## src/rtl/virgule_pkg.sv

```systemverilog
// rtl/virgule_pkg.sv - shared types and constants for the Virgule core
//
// Purpose: word type, M-extension operation encoding, multiply/divide
// sequencer states and the operand signedness helpers used by muldiv_unit.
// Ports: none (package).

package virgule_pkg;

  typedef logic [31:0] word_t;

  // Encoded as RV32M funct3.
  typedef enum logic [2:0] {
    MUL    = 3'd0,
    MULH   = 3'd1,
    MULHSU = 3'd2,
    MULHU  = 3'd3,
    DIV    = 3'd4,
    DIVU   = 3'd5,
    REM    = 3'd6,
    REMU   = 3'd7
  } muldiv_fn_t;

  typedef enum logic [1:0] {
    IDLE,
    RUN,
    FIX
  } muldiv_state_t;

  localparam int muldiv_steps = 32;

  // funct7 that selects the M extension under opcode OP.
  localparam logic [6:0] funct7_muldiv = 7'b0000001;

  // MUL only needs the low product word, which is identical for signed and
  // unsigned operands, so it is handled as unsigned.
  function automatic logic xs1_is_signed(muldiv_fn_t f);
    return f inside {MULH, MULHSU, DIV, REM};
  endfunction

  function automatic logic xs2_is_signed(muldiv_fn_t f);
    return f inside {MULH, DIV, REM};
  endfunction

endpackage

```

## src/rtl/muldiv_unit.sv

```systemverilog
// rtl/muldiv_unit.sv - multi-cycle RV32M multiply/divide execution unit
//
// Purpose: shift-add multiply and restoring divide on operand magnitudes,
// 32 iterations through one shared 33-bit adder, then one sign-fix cycle.
// Constant 33-cycle latency for every operation.
// Ports:
//   clk, reset     clock, synchronous active-high reset
//   start          request; fn/xs1/xs2 sampled when idle
//   fn             operation (RV32M funct3)
//   xs1, xs2       operands from register_unit
//   busy           operation in progress, start ignored
//   done           one-cycle pulse, result valid from this cycle
//   result         result, held until the next operation completes

module muldiv_unit
  import virgule_pkg::*;
(
  input  logic       clk,
  input  logic       reset,
  input  logic       start,
  input  muldiv_fn_t fn,
  input  word_t      xs1,
  input  word_t      xs2,
  output logic       busy,
  output logic       done,
  output word_t      result
);

  muldiv_state_t state_q, state_d;
  muldiv_fn_t    fn_q;
  logic          neg_a_q, neg_b_q;
  word_t         hi_q, lo_q, b_q;
  logic [4:0]    count_q;

  logic  xs1_neg, xs2_neg;
  word_t xs1_mag, xs2_mag;
  logic  is_div;

  assign xs1_neg = xs1_is_signed(fn) & xs1[31];
  assign xs2_neg = xs2_is_signed(fn) & xs2[31];
  assign xs1_mag = xs1_neg ? -xs1 : xs1;
  assign xs2_mag = xs2_neg ? -xs2 : xs2;
  assign is_div  = fn_q[2];

  // Shared adder: multiply adds the multiplier to hi when lo[0] is set;
  // divide subtracts the divisor from the left-shifted {hi, lo[31]}.
  logic [32:0] add_a, add_b, add_sum;
  logic        add_cin;
  logic        commit;

  always_comb begin
    add_a   = {1'b0, hi_q};
    add_b   = lo_q[0] ? {1'b0, b_q} : 33'd0;
    add_cin = 1'b0;
    if (is_div) begin
      add_a   = {hi_q, lo_q[31]};
      add_b   = ~{1'b0, b_q};
      add_cin = 1'b1;
    end
  end

  assign add_sum = add_a + add_b + {32'd0, add_cin};
  // A shifted partial remainder with bit 32 set already exceeds any divisor,
  // so the wrapped sign bit of the difference is only meaningful otherwise.
  assign commit  = add_a[32] | ~add_sum[32];

  // Sign correction. A zero divisor leaves hi = |xs1| and lo = all ones, so
  // the remainder comes out as xs1 naturally; only the quotient is forced.
  logic [63:0] prod, prod_fix;
  word_t       quot, rem, fix_result;

  assign prod     = {hi_q, lo_q};
  assign prod_fix = (neg_a_q ^ neg_b_q) ? -prod : prod;
  assign quot     = (b_q == '0) ? '1 : ((neg_a_q ^ neg_b_q) ? -lo_q : lo_q);
  assign rem      = neg_a_q ? -hi_q : hi_q;

  always_comb begin
    fix_result = rem;
    case (fn_q)
      MUL:                  fix_result = prod_fix[31:0];
      MULH, MULHSU, MULHU:  fix_result = prod_fix[63:32];
      DIV, DIVU:            fix_result = quot;
      default:              fix_result = rem;
    endcase
  end

  always_comb begin
    state_d = state_q;
    case (state_q)
      IDLE:    if (start) state_d = RUN;
      RUN:     if (count_q == 5'(muldiv_steps - 1)) state_d = FIX;
      FIX:     state_d = IDLE;
      default: state_d = IDLE;
    endcase
  end

  always_ff @(posedge clk) begin
    if (reset) state_q <= IDLE;
    else       state_q <= state_d;
  end

  always_ff @(posedge clk) begin
    if (reset) begin
      fn_q    <= MUL;
      neg_a_q <= 1'b0;
      neg_b_q <= 1'b0;
      hi_q    <= '0;
      lo_q    <= '0;
      b_q     <= '0;
      count_q <= '0;
      done    <= 1'b0;
      result  <= '0;
    end else begin
      done <= 1'b0;
      case (state_q)
        IDLE: begin
          if (start) begin
            fn_q    <= fn;
            neg_a_q <= xs1_neg;
            neg_b_q <= xs2_neg;
            hi_q    <= '0;
            lo_q    <= xs1_mag;
            b_q     <= xs2_mag;
            count_q <= '0;
          end
        end
        RUN: begin
          count_q <= count_q + 5'd1;
          if (is_div) begin
            hi_q <= commit ? add_sum[31:0] : {hi_q[30:0], lo_q[31]};
            lo_q <= {lo_q[30:0], commit};
          end else begin
            hi_q <= add_sum[32:1];
            lo_q <= {add_sum[0], lo_q[31:1]};
          end
        end
        FIX: begin
          result <= fix_result;
          done   <= 1'b1;
        end
        default: ;
      endcase
    end
  end

  assign busy = (state_q != IDLE);

endmodule

```

## config.mk

```make
export PLATFORM = ihp-sg13g2
export DESIGN_NAME = muldiv_unit
export DESIGN_NICKNAME = d
export VERILOG_FILES = /design/src/rtl/virgule_pkg.sv /design/src/rtl/muldiv_unit.sv
export SDC_FILE = /design/constraint.sdc
export NUM_CORES = 1
export LEC_CHECK = 0
export BUFFER_PORTS_ARGS = -buffer_cell sg13g2_buf_2
export CORE_MARGIN = 22
export CORE_UTILIZATION = 57
export CTS_BUF_LIST = sg13g2_buf_16
export DETAILED_ROUTE_END_ITERATION = 12
export PLACE_DENSITY = 0.75
export SYNTH_ARGS = -nofsm -noshare
export SYNTH_HDL_FRONTEND = slang
export SYNTH_SLANG_ARGS = --single-unit
```

## constraint.sdc

```tcl
create_clock -name clk -period 2.9 [get_ports clk]
set_clock_uncertainty 0.05 [all_clocks]
set_input_delay 0.58 -clock clk [delete_from_list [all_inputs] [get_ports clk]]
set_output_delay 0.58 -clock clk [all_outputs]
set_load 0.01 [all_outputs]
```

==> Implementation_results.wiki, run 1 <==
{| class="wikitable"
! Metric !! Value
|-
| Run status || complete, but fails checks
|-
| Violations in the final reports || fanout limit
|-
| Post-placement cell area || between 0.02 and 0.03 mm²
|-
| Final-report hold violation count || 0
|-
| Mean number of vias per cell || between 6 and 7
|-
| Critical Path RT || approximately 3000 ps
|-
| Antenna fix cells || 0
|-
| Filler cell count || around 2.5k
|-
| Clock-pin slew on the worst setup and hold paths || ~20 ps
|-
| Routed via count || 16.0k
|-
| First drt pass iteration count || 5
|-
| Number of standard cells in the layout, taps in and fillers out || ~2.4k
|-
| Synth top area share || 0.258
|-
| Routed length per instance || 27.4 µm
|-
| Number of tap instances || 0
|-
| Number of global-route vias before repair || 15.1k
|-
| Sequential share of the synthesized area || 0.258
|-
| Antenna violations before repair || 0
|-
| Maximum fanout along the worst path || 8
|-
| Global routing usage summed across all routing layers || 0.125
|-
| Synth Instances || ~2.2k
|-
| Unrepaired setup endpoints after global routing || no
|-
| Max-fanout violation count || 1
|-
| Port bufs || 103
|-
| TritonCTS clock tree || built
|-
| Most used flip-flop cell after synthesis || dfrbpq_1
|-
| Worst slew margin relative to its limit || 0.713
|-
| Final critical-path required period || roughly 2700 ps
|-
| HPWL after detailed placement || ~53,000 µm
|-
| Final setup vio count || 0
|-
| Total grt overflow || 0
|-
| Wire length reported by the detailed router || 66,200 µm
|-
| Cell row count || 57
|-
| Initial cell density of the core || 0.574
|-
| Final Cycle Share || 0.927
|-
| Synth Register Bits || 141
|-
| Minimum setup slack in the final design || 212 ps
|-
| H-tree level count || 5
|-
| Global-route wire length before repair || ~100,000 µm
|-
| Deepest clock path buffer count || 3
|-
| Number of DRC violations after detailed-routing iteration 0 || 1,388
|-
| DRC Markers || 0
|-
| Placed Cells incl. Taps || around 2.4k
|-
| Final Max Slew Viols || 0
|-
| Arrival @ worst endpoint || 2810 ps
|-
| Cell taking the most area after synthesis || dfrbpq_1
|-
| Top cells by area in the synthesized netlist || dfrbpq_1, o21ai_1, xnor2_1, nand2_1, a21oi_1
|-
| Mean instance size in the synthesized netlist || ~12 µm²
|-
| Power density over cell area || around 290 mW/mm²
|-
| Top achievable clock speed || roughly 370 MHz
|-
| Setup total negative slack || 0 ps
|-
| Netlist Area Pre-Place || 0.0268 mm²
|-
| Final nets || 2,480
|-
| Capturing element type of the critical path || register
|-
| Max_cap viols || 0
|-
| Startpoint kind of the worst setup timing path || register
|-
| DIE AREA || slightly below 0.07 mm²
|-
| Die outline height || roughly 260 µm
|-
| Share of layout cells above drive strength 1 || 0.0822
|-
| TritonCTS Sinks || ~140
|-
| Largest net degree at the start of global routing || 17
|-
| Worst voltage drop across the vdd grid || approximately 0.010 V
|-
| Clock root buffer || buf_16
|-
| Sequential cell area || slightly below 0.007 mm²
|-
| Post-route cell area || ~0.03 mm²
|-
| ANT nets after route || 0
|-
| Number of top-level pins || between 100 and 150
|-
| Clock buffer count from CTS || 49
|-
| Relative area change from synthesis to final layout || 12.1%
|-
| Total number of yosys warnings || 1
|-
| Placeable Area || 0.0466 mm²
|-
| Class of the tightest hold or removal check || register to register
|-
| Setup slack at placement || between 100 and 150 ps
|-
| Count of cell types in the netlist || 39
|-
| Worst setup path class || register to register
|-
| Leakage power total || 1200 nW
|-
| Placer's final routability congestion estimate || between 0.5 and 0.6
|-
| Area occupied by multi-input gates || 0.0166 mm²
|-
| Die extent in x || between 200 and 300 µm
|-
| Slew @ Worst Pin || ~720 ps
|-
| Worst-skew pair later-pin latency || slightly below 300 ps
|}
registers in the layout (all words and copies together), names as in the netlist:
signal	cells
b_q	32
neg_a_q	1
lo_q	32
count_q	5
state_q	2
fn_q	3
done	1
hi_q	32
result	32
neg_b_q	1
metrics by stage:
| stage | hold slack, ps | total power [W] | util |
|---|---|---|---|
| 2_1_floorplan | 226 | 0.00479 | - |
| 3_3_place_gp | 242 | 0.00519 | 0.593 |
| 3_5_place_dp | 258 | 0.00524 | 0.593 |
| 4_1_cts | 266 | 0.00862 | 0.642 |
| 5_1_grt | 275 | 0.00900 | 0.644 |
| 6_report | 263 | 0.00869 | 0.644 |
area by class of cell:
class / instances / share of cell area
Clock buffer: 49 / 0.0740
Inverter: 56 / 0.0102
Multi-Input combinational cell: 1663 / 0.554
Sequential cell: 141 / 0.230
Tie cell: 141 / 0.0341
Timing Repair Buffer: 358 / 0.0949
Clock inverter: 13 / 0.00236
synth_stat cells (5+ instances only):
master    count
nand2_1     251
buf_16        5
and3_1        7
buf_4        28
and2_1       25
nor4_2        6
a22oi_1      52
a21o_1       32
a221oi_1     63
or4_1        10
or3_1        11
mux2_1       38
inv_1        56
a21oi_1     193
xor2_1       71
nor3_1       76
xnor2_1     132
nor2b_1      45
buf_1       236
or2_1        22
nand4_1      16
buf_2        32
buf_8        12
nor4_1       23
dfrbpq_1    141
nand3b_1     14
nand3_1      35
o21ai_1     247
nand2b_1     68
nor2_1      210
timing repair:
item                                    4_1_cts  5_1_grt
hold buffers                                  0        0
setup buffers                                 0        5
resized for setup                             0       16
endpoints found under the setup margin        0       27
final timing paths:
path	startpoint	depth (start not counted)	slack [ps]	end
setup / recovery	fn_q[2]$_SDFFE_PP0P_	17	210	hi_q[20]$_SDFFE_PP0P_
setup reg to reg	fn_q[2]$_SDFFE_PP0P_	17	210	hi_q[20]$_SDFFE_PP0P_
hold / removal	count_q[4]$_SDFFE_PP0P_	2	260	state_q[1]$_SDFFE_PP0P_
hold reg to reg	count_q[4]$_SDFFE_PP0P_	2	260	state_q[1]$_SDFFE_PP0P_
worst max-delay path, cell delays in order, from the launching register on:
cell and delay [ps]:
dfrbpq_2 230, buf_2 150, buf_2 140, buf_1 140, buf_2 140, nor2b_1 60
a22oi_1 130, nand3_1 180, nor2_1 120, a221oi_1 120, o21ai_1 150, and3_1 150
o21ai_1 70, a22oi_1 140, buf_4 170, buf_1 130, mux2_1 180, a21o_1 110
layout by cell type (no fill, tap or decap), types with 63 or more instances in the layout:
cell      synthesis  final
tiehi             1    141
buf_1           236    231
nor2_1          210    210
buf_2            32    123
nand2_1         251    251
xnor2_1         132    132
o21ai_1         247    247
a21oi_1         193    192
inv_1            56     69
nor3_1           76     76
dfrbpq_1        141    139
xor2_1           71     71
nand2b_1         68     68
a221oi_1         63     63
cells by family after synthesis:
logic type | after synthesis | share of synthesized area
mux | 38 | 0.0257
compound gates | 588 | 0.220
buf+inv | 369 | 0.120
xor+xnor | 203 | 0.110
simple gates | 834 | 0.266
flops | 141 | 0.258
other cells | 1 | 0.000271
layer usage:
| metal | vias up | wire length [µm] | track usage |
|---|---|---|---|
| Metal1 | 7760 | - | - |
| Metal2 | 7310 | 31100 | 0.306 |
| Metal3 | 931 | 29200 | 0.198 |
| Metal4 | 11 | 5810 | 0.00821 |
| Metal5 | - | 38 | 0 |
where the power goes:
| group | switching [W] | internal (W) | total (W) |
|---|---|---|---|
| Clock | 0.000906 | 0.00246 | 0.00336 |
| Sequential | 0.000241 | 0.00290 | 0.00314 |
| Combinational | 0.00134 | 0.000836 | 0.00218 |
| Total | 0.00249 | 0.00619 | 0.00869 |
No activity file was read; power rests on OpenSTA's default activity.
==> run 2: changes to the inputs <==
--- a/config.mk
+++ b/config.mk
@@ -5,12 +5,13 @@
 export SDC_FILE = /design/constraint.sdc
 export NUM_CORES = 1
 export LEC_CHECK = 0
+export ABC_AREA = 1
 export BUFFER_PORTS_ARGS = -buffer_cell sg13g2_buf_2
 export CORE_MARGIN = 22
-export CORE_UTILIZATION = 57
+export CORE_UTILIZATION = 55
 export CTS_BUF_LIST = sg13g2_buf_16
 export DETAILED_ROUTE_END_ITERATION = 12
-export PLACE_DENSITY = 0.75
+export PLACE_DENSITY = 0.73
 export SYNTH_ARGS = -nofsm -noshare
 export SYNTH_HDL_FRONTEND = slang
 export SYNTH_SLANG_ARGS = --single-unit
==> Implementation_results.wiki, run 2 <==
{| class="wikitable"
! Metric !! Value
|-
| Deepest clock path buffer count || 3 (unchanged)
|-
| Number of DRC violations after detailed-routing iteration 0 || 1,463 (+5.4%)
|-
| Routed length per instance || 23.6 µm (-14%)
|-
| Cell taking the most area after synthesis || dfrbpq_1
|-
| Unrepaired setup endpoints after global routing || yes
|-
| Slowest stage delay, CP || 180 ps (-50 ps)
|-
| Critical Path RT || 3000 ps (-20 ps)
|-
| Violations in the final reports || fanout limit, setup timing
|-
| Class of the tightest hold or removal check || register to register
|-
| Final-report hold violation count || 0 (unchanged)
|-
| Initial cell density of the core || 0.561 (-0.0128)
|-
| Most repeated cell in the gate-level netlist after synthesis || nand2_1
|-
| Commonest cells post-synth || nand2_1, a21oi_1, nor2_1
|-
| Number of cells on the worst hold path || 2 (unchanged)
|-
| Global-route wire length before repair || 96,200 µm (-5.2%)
|-
| Number of global-route vias before repair || 15.0k (-0.61%)
|-
| TritonCTS clock tree || built
|-
| Worst reg2reg path endpoint || result[9]$_SDFFE_PP0P_
|-
| ANT nets after route || 0 (unchanged)
|-
| Clock-pin slew on the worst setup and hold paths || 20 ps (about the same)
|-
| Final Cycle Share || 1.22 (+0.289)
|-
| Number of tap instances || 0 (unchanged)
|-
| Cell row count || 53 (-7.0%)
|-
| Switching Fraction || 0.279 (-0.00749)
|-
| Final nets || 2,728 (+10%)
|-
| Arrival @ worst endpoint || 3620 ps (+810 ps)
|-
| Clock share of power || 0.394 (+0.007)
|-
| Crit-path slowest cell || dfrbpq_2
|-
| Setup total negative slack || -23,610 ps (-23,610 ps)
|-
| Max_cap viols || 0 (unchanged)
|-
| Final setup vio count || 65 (+65)
|-
| Power density over cell area || 275 mW/mm² (-4.9%)
|-
| Endpoint of the worst hold path || count_q[1]$_SDFFE_PP0P_
|-
| Global routing usage summed across all routing layers || 0.130 (+0.00496)
|-
| Worst voltage drop across the vdd grid || 0.0118 V (+15%)
|-
| Capturing element type of the critical path || register
|-
| Startpoint kind of the worst setup timing path || register
|-
| Netlist Area Pre-Place || 0.0229 mm² (-14%)
|-
| Share of total power in combinational logic || 0.257 (+0.006)
|-
| Worst setup path class || register to register
|-
| Synth top area share || 0.301 (+0.0432)
|-
| Total number of yosys warnings || 1 (unchanged)
|-
| Top achievable clock speed || 284 MHz (-24%)
|-
| Leakage power total || 816 nW (-32%)
|-
| Xor-xnor portion of the synthesized cell area || 0.0645 (-0.0455)
|-
| Minimum setup slack in the final design || -627 ps (-839 ps)
|-
| Antenna fix cells || 0 (unchanged)
|-
| Maximum fanout along the worst path || 8 (unchanged)
|-
| Post-route cell area || 0.0310 mm² (+3.2%)
|-
| Most frequent standard cell in the layout excluding fill and tap cells || buf_1
|-
| Area fraction in compound gates after synthesis || 0.232 (+0.0119)
|-
| Die extent in x || 248 µm (-4.8%)
|-
| Placer's final routability congestion estimate || 0.515 (-2.7%)
|-
| Highest-count cells in the layout ignoring fill and taps || buf_1, nand2_1, o21ai_1, nor2_1, a21oi_1
|-
| Routed via count || 15.7k (-1.9%)
|-
| Simple logic cell fraction of the synthesized area || 0.304 (+0.0387)
|-
| Sequential share of power || 0.349 (-0.012)
|-
| Largest net degree at the start of global routing || 17 (unchanged)
|-
| Port bufs || 103 (unchanged)
|-
| H-tree level count || 5 (unchanged)
|-
| Placeable Area || 0.0409 mm² (-12%)
|-
| Final critical-path required period || 3530 ps (+839 ps)
|-
| Mean instance size in the synthesized netlist || 11.6 µm² (-5.7%)
|-
| Synth Register Bits || 141 (unchanged)
|-
| HPWL after detailed placement || 45,300 µm (-14%)
|-
| Total grt overflow || 0 (unchanged)
|-
| Worst Min Path Start || count_q[1]$_SDFFE_PP0P_
|-
| Worst slew margin relative to its limit || 0.741 (+0.0284)
|-
| DIE AREA || 0.0616 mm² (-9.4%)
|-
| Worst-skew pair later-pin latency || 290 ps (about the same)
|-
| Reg2reg setup slack || -630 ps (-840 ps)
|-
| Sequential share of the synthesized area || 0.301 (+0.0432)
|-
| Mean number of vias per cell || 5.89 (-11%)
|-
| Hold-fix buffers at CTS || 0 (unchanged)
|-
| Switch Pwr || 0.00238 W (-4.4%)
|-
| Design internal power || 0.00614 W (-0.81%)
|-
| Die outline height || 248 µm (-4.8%)
|-
| Wire length reported by the detailed router || 62,900 µm (-5.1%)
|-
| Clock buffer count from CTS || 49 (unchanged)
|-
| Share of synthesized area spent on multiplexers || 0 (-0.0257)
|-
| Clock root buffer || buf_16
|-
| Relative area change from synthesis to final layout || 35.1%
|-
| Count of cell types in the netlist || 34 (-13%)
|-
| DRC Markers || 0 (unchanged)
|-
| Top cells by area in the synthesized netlist || dfrbpq_1, nand2_1, a21oi_1, o21ai_1, nor2_1
|-
| TritonCTS Sinks || 141 (unchanged)
|-
| Most used flip-flop cell after synthesis || dfrbpq_1
|-
| Final Max Slew Viols || 0 (unchanged)
|-
| First drt pass iteration count || 5 (unchanged)
|-
| Max-fanout violation count || 1 (unchanged)
|-
| Antenna violations before repair || 0 (unchanged)
|-
| Reg2Reg Launch Point || lo_q[0]$_SDFFE_PP0P_
|-
| Dominant combinational cell family by area after synthesis || simple AND/OR/NAND/NOR gates
|-
| Share of layout cells above drive strength 1 || 0.142 (+0.0602)
|-
| Final core occ || 0.759 (+0.115)
|-
| Post-placement cell area || 0.0265 mm² (-4.3%)
|-
| Slew @ Worst Pin || 649 ps (-71.3 ps)
|-
| Run status || complete, but fails checks
|-
| Number of top-level pins || 104 (unchanged)
|-
| Worst reg2reg path depth || 37 (+20)
|-
| Synth Instances || 1,974 (-9.2%)
|}
## run 2: cell types whose count changed in the layout (fill, tap and decap cells not counted), moves of 54 or more
| cell | delta |
|---|---|
| buf_1 | +263 |
| nand2_1 | +71 |
| nand2_2 | +54 |
| xnor2_1 | -54 |
| inv_1 | +109 |
| a21oi_2 | +56 |
## run 2: worst max-delay path, delay by kind of cell, from the launching register on
kind	cells	cell delay [ps]
AND/OR/NAND/NOR	27	2240
buffers and inverters	6	530
AO/OA/AOI/OAI	4	360
flip-flops	1	180
## run 2: metrics by stage
| step | power [W] | hold WS [ps] | setup WS, ps | std cells |
|---|---|---|---|---|
| after detailed placement | 0.00489 | 241 | -295 | 2410 |
| after global placement | 0.00484 | 234 | -209 | 2410 |
| after global routing | 0.00885 | 261 | -865 | 2669 |
| after CTS | 0.00835 | 247 | -152 | 2637 |
| after floorplan | 0.00430 | 220 | -97.5 | 2114 |
| final | 0.00853 | 249 | -627 | 2669 |
## run 2: cell type report
cell class	count	area (µm²)
multi-input cells	1500	14400
fillers	1949	9860
flip-flops and latches	141	6910
repair buffers	644	5370
clock buffers	49	2220
inverters	181	1050
tie cells	141	1020
clock inverters	13	70.8
## run 2: worst max path at each step
stage | startpoint | end | slack (ps) | cells past startpoint
2_1_floorplan | lo_q[0]$_SDFFE_PP0P_ | result[24]$_SDFFE_PP0P_ | -100 | 36
3_3_place_gp | xs2[1] | b_q[31]$_SDFFE_PP0P_ | -210 | 26
3_5_place_dp | xs2[1] | b_q[31]$_SDFFE_PP0P_ | -300 | 26
4_1_cts | lo_q[2]$_SDFFE_PP0P_ | result[17]$_SDFFE_PP0P_ | -150 | 41
5_1_grt | lo_q[0]$_SDFFE_PP0P_ | result[24]$_SDFFE_PP0P_ | -870 | 37
6_report | lo_q[0]$_SDFFE_PP0P_ | result[9]$_SDFFE_PP0P_ | -630 | 37
## run 2: metal layers
layer	vias up	wire length (µm)	GRT usage
Metal5	-	93	0
Metal4	15	5640	0.0134
Metal3	840	25500	0.193
Metal2	6936	31700	0.331
Metal1	7924	-	-
## run 2: cells by family after synthesis
logic type	Yosys count
and+or+nand+nor	854
buffers and inverters	332
DFF	141
xor gates and xnor gates	102
AOI/OAI and AO/OA	544
other	1
## run 2: power groups by stage
| stage | combinational [W] | clock, W | sequential [W] |
|---|---|---|---|
| after floorplan | 0.00138 | 0 | 0.00292 |
| after global placement | 0.00185 | 0 | 0.00299 |
| after detailed placement | 0.00190 | 0 | 0.00299 |
| after CTS | 0.00204 | 0.00335 | 0.00297 |
| after global routing | 0.00240 | 0.00345 | 0.00299 |
| final | 0.00219 | 0.00336 | 0.00298 |
## run 2: repair_timing
item,4_1_cts,5_1_grt
resized for setup,60,88
setup endpoints to repair,66,77
setup buffers,166,58
pin swaps,24,74
==> run 3: changes to the inputs <==
--- a/config.mk
+++ b/config.mk
@@ -7,7 +7,7 @@
 export LEC_CHECK = 0
 export ABC_AREA = 1
 export BUFFER_PORTS_ARGS = -buffer_cell sg13g2_buf_2
-export CORE_MARGIN = 22
+export CORE_MARGIN = 24
 export CORE_UTILIZATION = 55
 export CTS_BUF_LIST = sg13g2_buf_16
 export DETAILED_ROUTE_END_ITERATION = 12
==> Implementation_results.wiki, run 3 (same netlist as run 2, synthesis figures left out) <==
{| class="wikitable"
! Metric !! Value
|-
| Run status || complete, but fails checks
|-
| Violations in the final reports || fanout limit, setup timing
|-
| Clock buffer count from CTS || 49 (unchanged)
|-
| Placeable Area || 0.0409 mm² (unchanged)
|-
| Share of layout cells above drive strength 1 || 0.123 (-0.0190)
|-
| Placer's final routability congestion estimate || 0.519 (+0.62%)
|-
| Maximum fanout along the worst path || 6 (-2)
|-
| Hold-fix buffers at CTS || 0 (unchanged)
|-
| Crit-path slowest cell || dfrbpq_2
|-
| Clock-pin slew on the worst setup and hold paths || 20 ps (about the same)
|-
| Overall Power || 0.00847 W (-0.63%)
|-
| Most frequent standard cell in the layout excluding fill and tap cells || buf_1
|-
| Setup slack at placement || -255 ps (+40.0 ps)
|-
| Die extent in x || 252 µm (+1.6%)
|-
| DRC Markers || 0 (unchanged)
|-
| Post-route cell area || 0.0306 mm² (-1.4%)
|-
| DIE AREA || 0.0636 mm² (+3.2%)
|-
| Arrival @ worst endpoint || 3530 ps (-90 ps)
|-
| Max-fanout violation count || 1 (unchanged)
|-
| Final setup vio count || 66 (+1.5%)
|-
| Initial cell density of the core || 0.561 (unchanged)
|-
| Class of the tightest hold or removal check || register to register
|-
| Total grt overflow || 0 (unchanged)
|-
| ANT nets after route || 0 (unchanged)
|-
| Slowest stage delay, CP || 180 ps (about the same)
|-
| Crit-path leading delay family || simple AND/OR/NAND/NOR gates
|-
| Post-placement cell area || 0.0265 mm² (about the same)
|-
| HPWL after detailed placement || 45,600 µm (+0.70%)
|-
| Antenna fix cells || 0 (unchanged)
|-
| Largest net degree at the start of global routing || 17 (unchanged)
|-
| Unrepaired setup endpoints after global routing || yes
|-
| Top achievable clock speed || 293 MHz (+3.3%)
|-
| Setup total negative slack || -19,450 ps (+4160 ps)
|-
| TritonCTS clock tree || built
|-
| Routed length per instance || 23.3 µm (-1.0%)
|-
| Clock root buffer || buf_16
|-
| H-tree level count || 5 (unchanged)
|-
| Max_cap viols || 0 (unchanged)
|-
| Global-route wire length before repair || 95,400 µm (-0.76%)
|-
| Critical Path RT || 3010 ps (about the same)
|-
| Power density over cell area || 277 mW/mm² (+0.83%)
|-
| Deepest clock path buffer count || 3 (unchanged)
|-
| Worst path bufs/invs || 7 (+1)
|-
| Die outline height || 252 µm (+1.6%)
|-
| First drt pass iteration count || 5 (unchanged)
|-
| Filler cell count || 1,939 (-0.51%)
|-
| Slew @ Worst Pin || 438 ps (-211 ps)
|-
| Cell row count || 53 (unchanged)
|-
| Worst slack on hold paths || 250 ps (+0.897 ps)
|-
| TritonCTS Sinks || 141 (unchanged)
|-
| Routed via count || 15.8k (+0.40%)
|-
| Final nets || 2,710 (-0.66%)
|-
| Antenna violations before repair || 0 (unchanged)
|-
| Number of top-level pins || 104 (unchanged)
|-
| Worst setup path class || register to register
|-
| Number of DRC violations after detailed-routing iteration 0 || 1,272 (-13%)
|-
| Worst slew margin relative to its limit || 0.825 (+0.0842)
|-
| Minimum setup slack in the final design || -513 ps (+114 ps)
|-
| Startpoint kind of the worst setup timing path || register
|-
| Wire length reported by the detailed router || 61,800 µm (-1.7%)
|-
| Number of tap instances || 0 (unchanged)
|-
| Final-report hold violation count || 0 (unchanged)
|-
| Global routing usage summed across all routing layers || 0.123 (-0.00703)
|-
| Port bufs || 103 (unchanged)
|-
| Final Cycle Share || 1.18 (-0.0393)
|-
| Capturing element type of the critical path || register
|-
| Mean number of vias per cell || 5.95 (+1.1%)
|-
| Leakage power total || 843 nW (+3.3%)
|-
| Worst-skew pair later-pin latency || 290 ps (about the same)
|-
| Relative area change from synthesis to final layout || 33.2%
|-
| Number of global-route vias before repair || 15.0k (+0.27%)
|-
| Worst voltage drop across the vdd grid || 0.0106 V (-10%)
|-
| Final critical-path required period || 3410 ps (-114 ps)
|-
| Final Max Slew Viols || 0 (unchanged)
|-
| Highest-count cells in the layout ignoring fill and taps || buf_1, nand2_1, o21ai_1, nor2_1, a21oi_1
|}
run 3: cell types whose count changed in the layout (fill, tap and decap cells not counted), sizes merged:
cell / change
buf: -18
run 3: stage by stage:
step | utilization | instances
finish | 0.748 | 2651
global route | 0.748 | 2651
CTS | 0.738 | 2624
detailed placement | 0.647 | 2411
global placement | 0.647 | 2411
floorplan | - | 2114
run 3: what timing repair did:
item,4_1_cts,5_1_grt
endpoints found under the setup margin,64,77
pin swaps,14,46
setup buffers,153,51
gates cloned,0,0
resized for setup,60,38
run 3: worst reg2reg max path, delay by kind of cell, from the launching register on:
family          cells  stage delay [ps]
buf+inv             7              520
flops               1              180
compound gates      4              310
simple gates       27             2220
run 3: worst paths after layout:
kind	startpoint	end	slack, ps	depth (start not counted)
worst min-delay path	count_q[2]$_SDFFE_PP0P_	count_q[2]$_SDFFE_PP0P_	250	2
worst min register to register	count_q[2]$_SDFFE_PP0P_	count_q[2]$_SDFFE_PP0P_	250	2
worst max register to register	lo_q[2]$_SDFFE_PP0P_	result[25]$_SDFFE_PP0P_	-510	38
worst max-delay path	lo_q[2]$_SDFFE_PP0P_	result[25]$_SDFFE_PP0P_	-510	38
run 3: layout make-up:
type	instances	area, µm²	area share
clock inverter	13	70.8	0.00232
timing repair buffer	626	5100	0.167
multi-input combinational	1500	14200	0.464
sequential	141	6910	0.226
inverter	181	1040	0.0341
tie	141	1020	0.0335
clock buffer	49	2220	0.0727
run 3: where the power goes:
| group | switching, W | internal, W |
|---|---|---|
| Clock | 0.000899 | 0.00246 |
| Combinational | 0.00134 | 0.000800 |
| Sequential | 0.000117 | 0.00286 |
run 3: per-layer routing:
metal	vias to the layer above	track usage	routed length, µm
Metal1	7875	-	-
Metal2	7093	0.313	31200
Metal3	801	0.186	25400
Metal4	9	0.00731	5150
Metal5	-	0	19
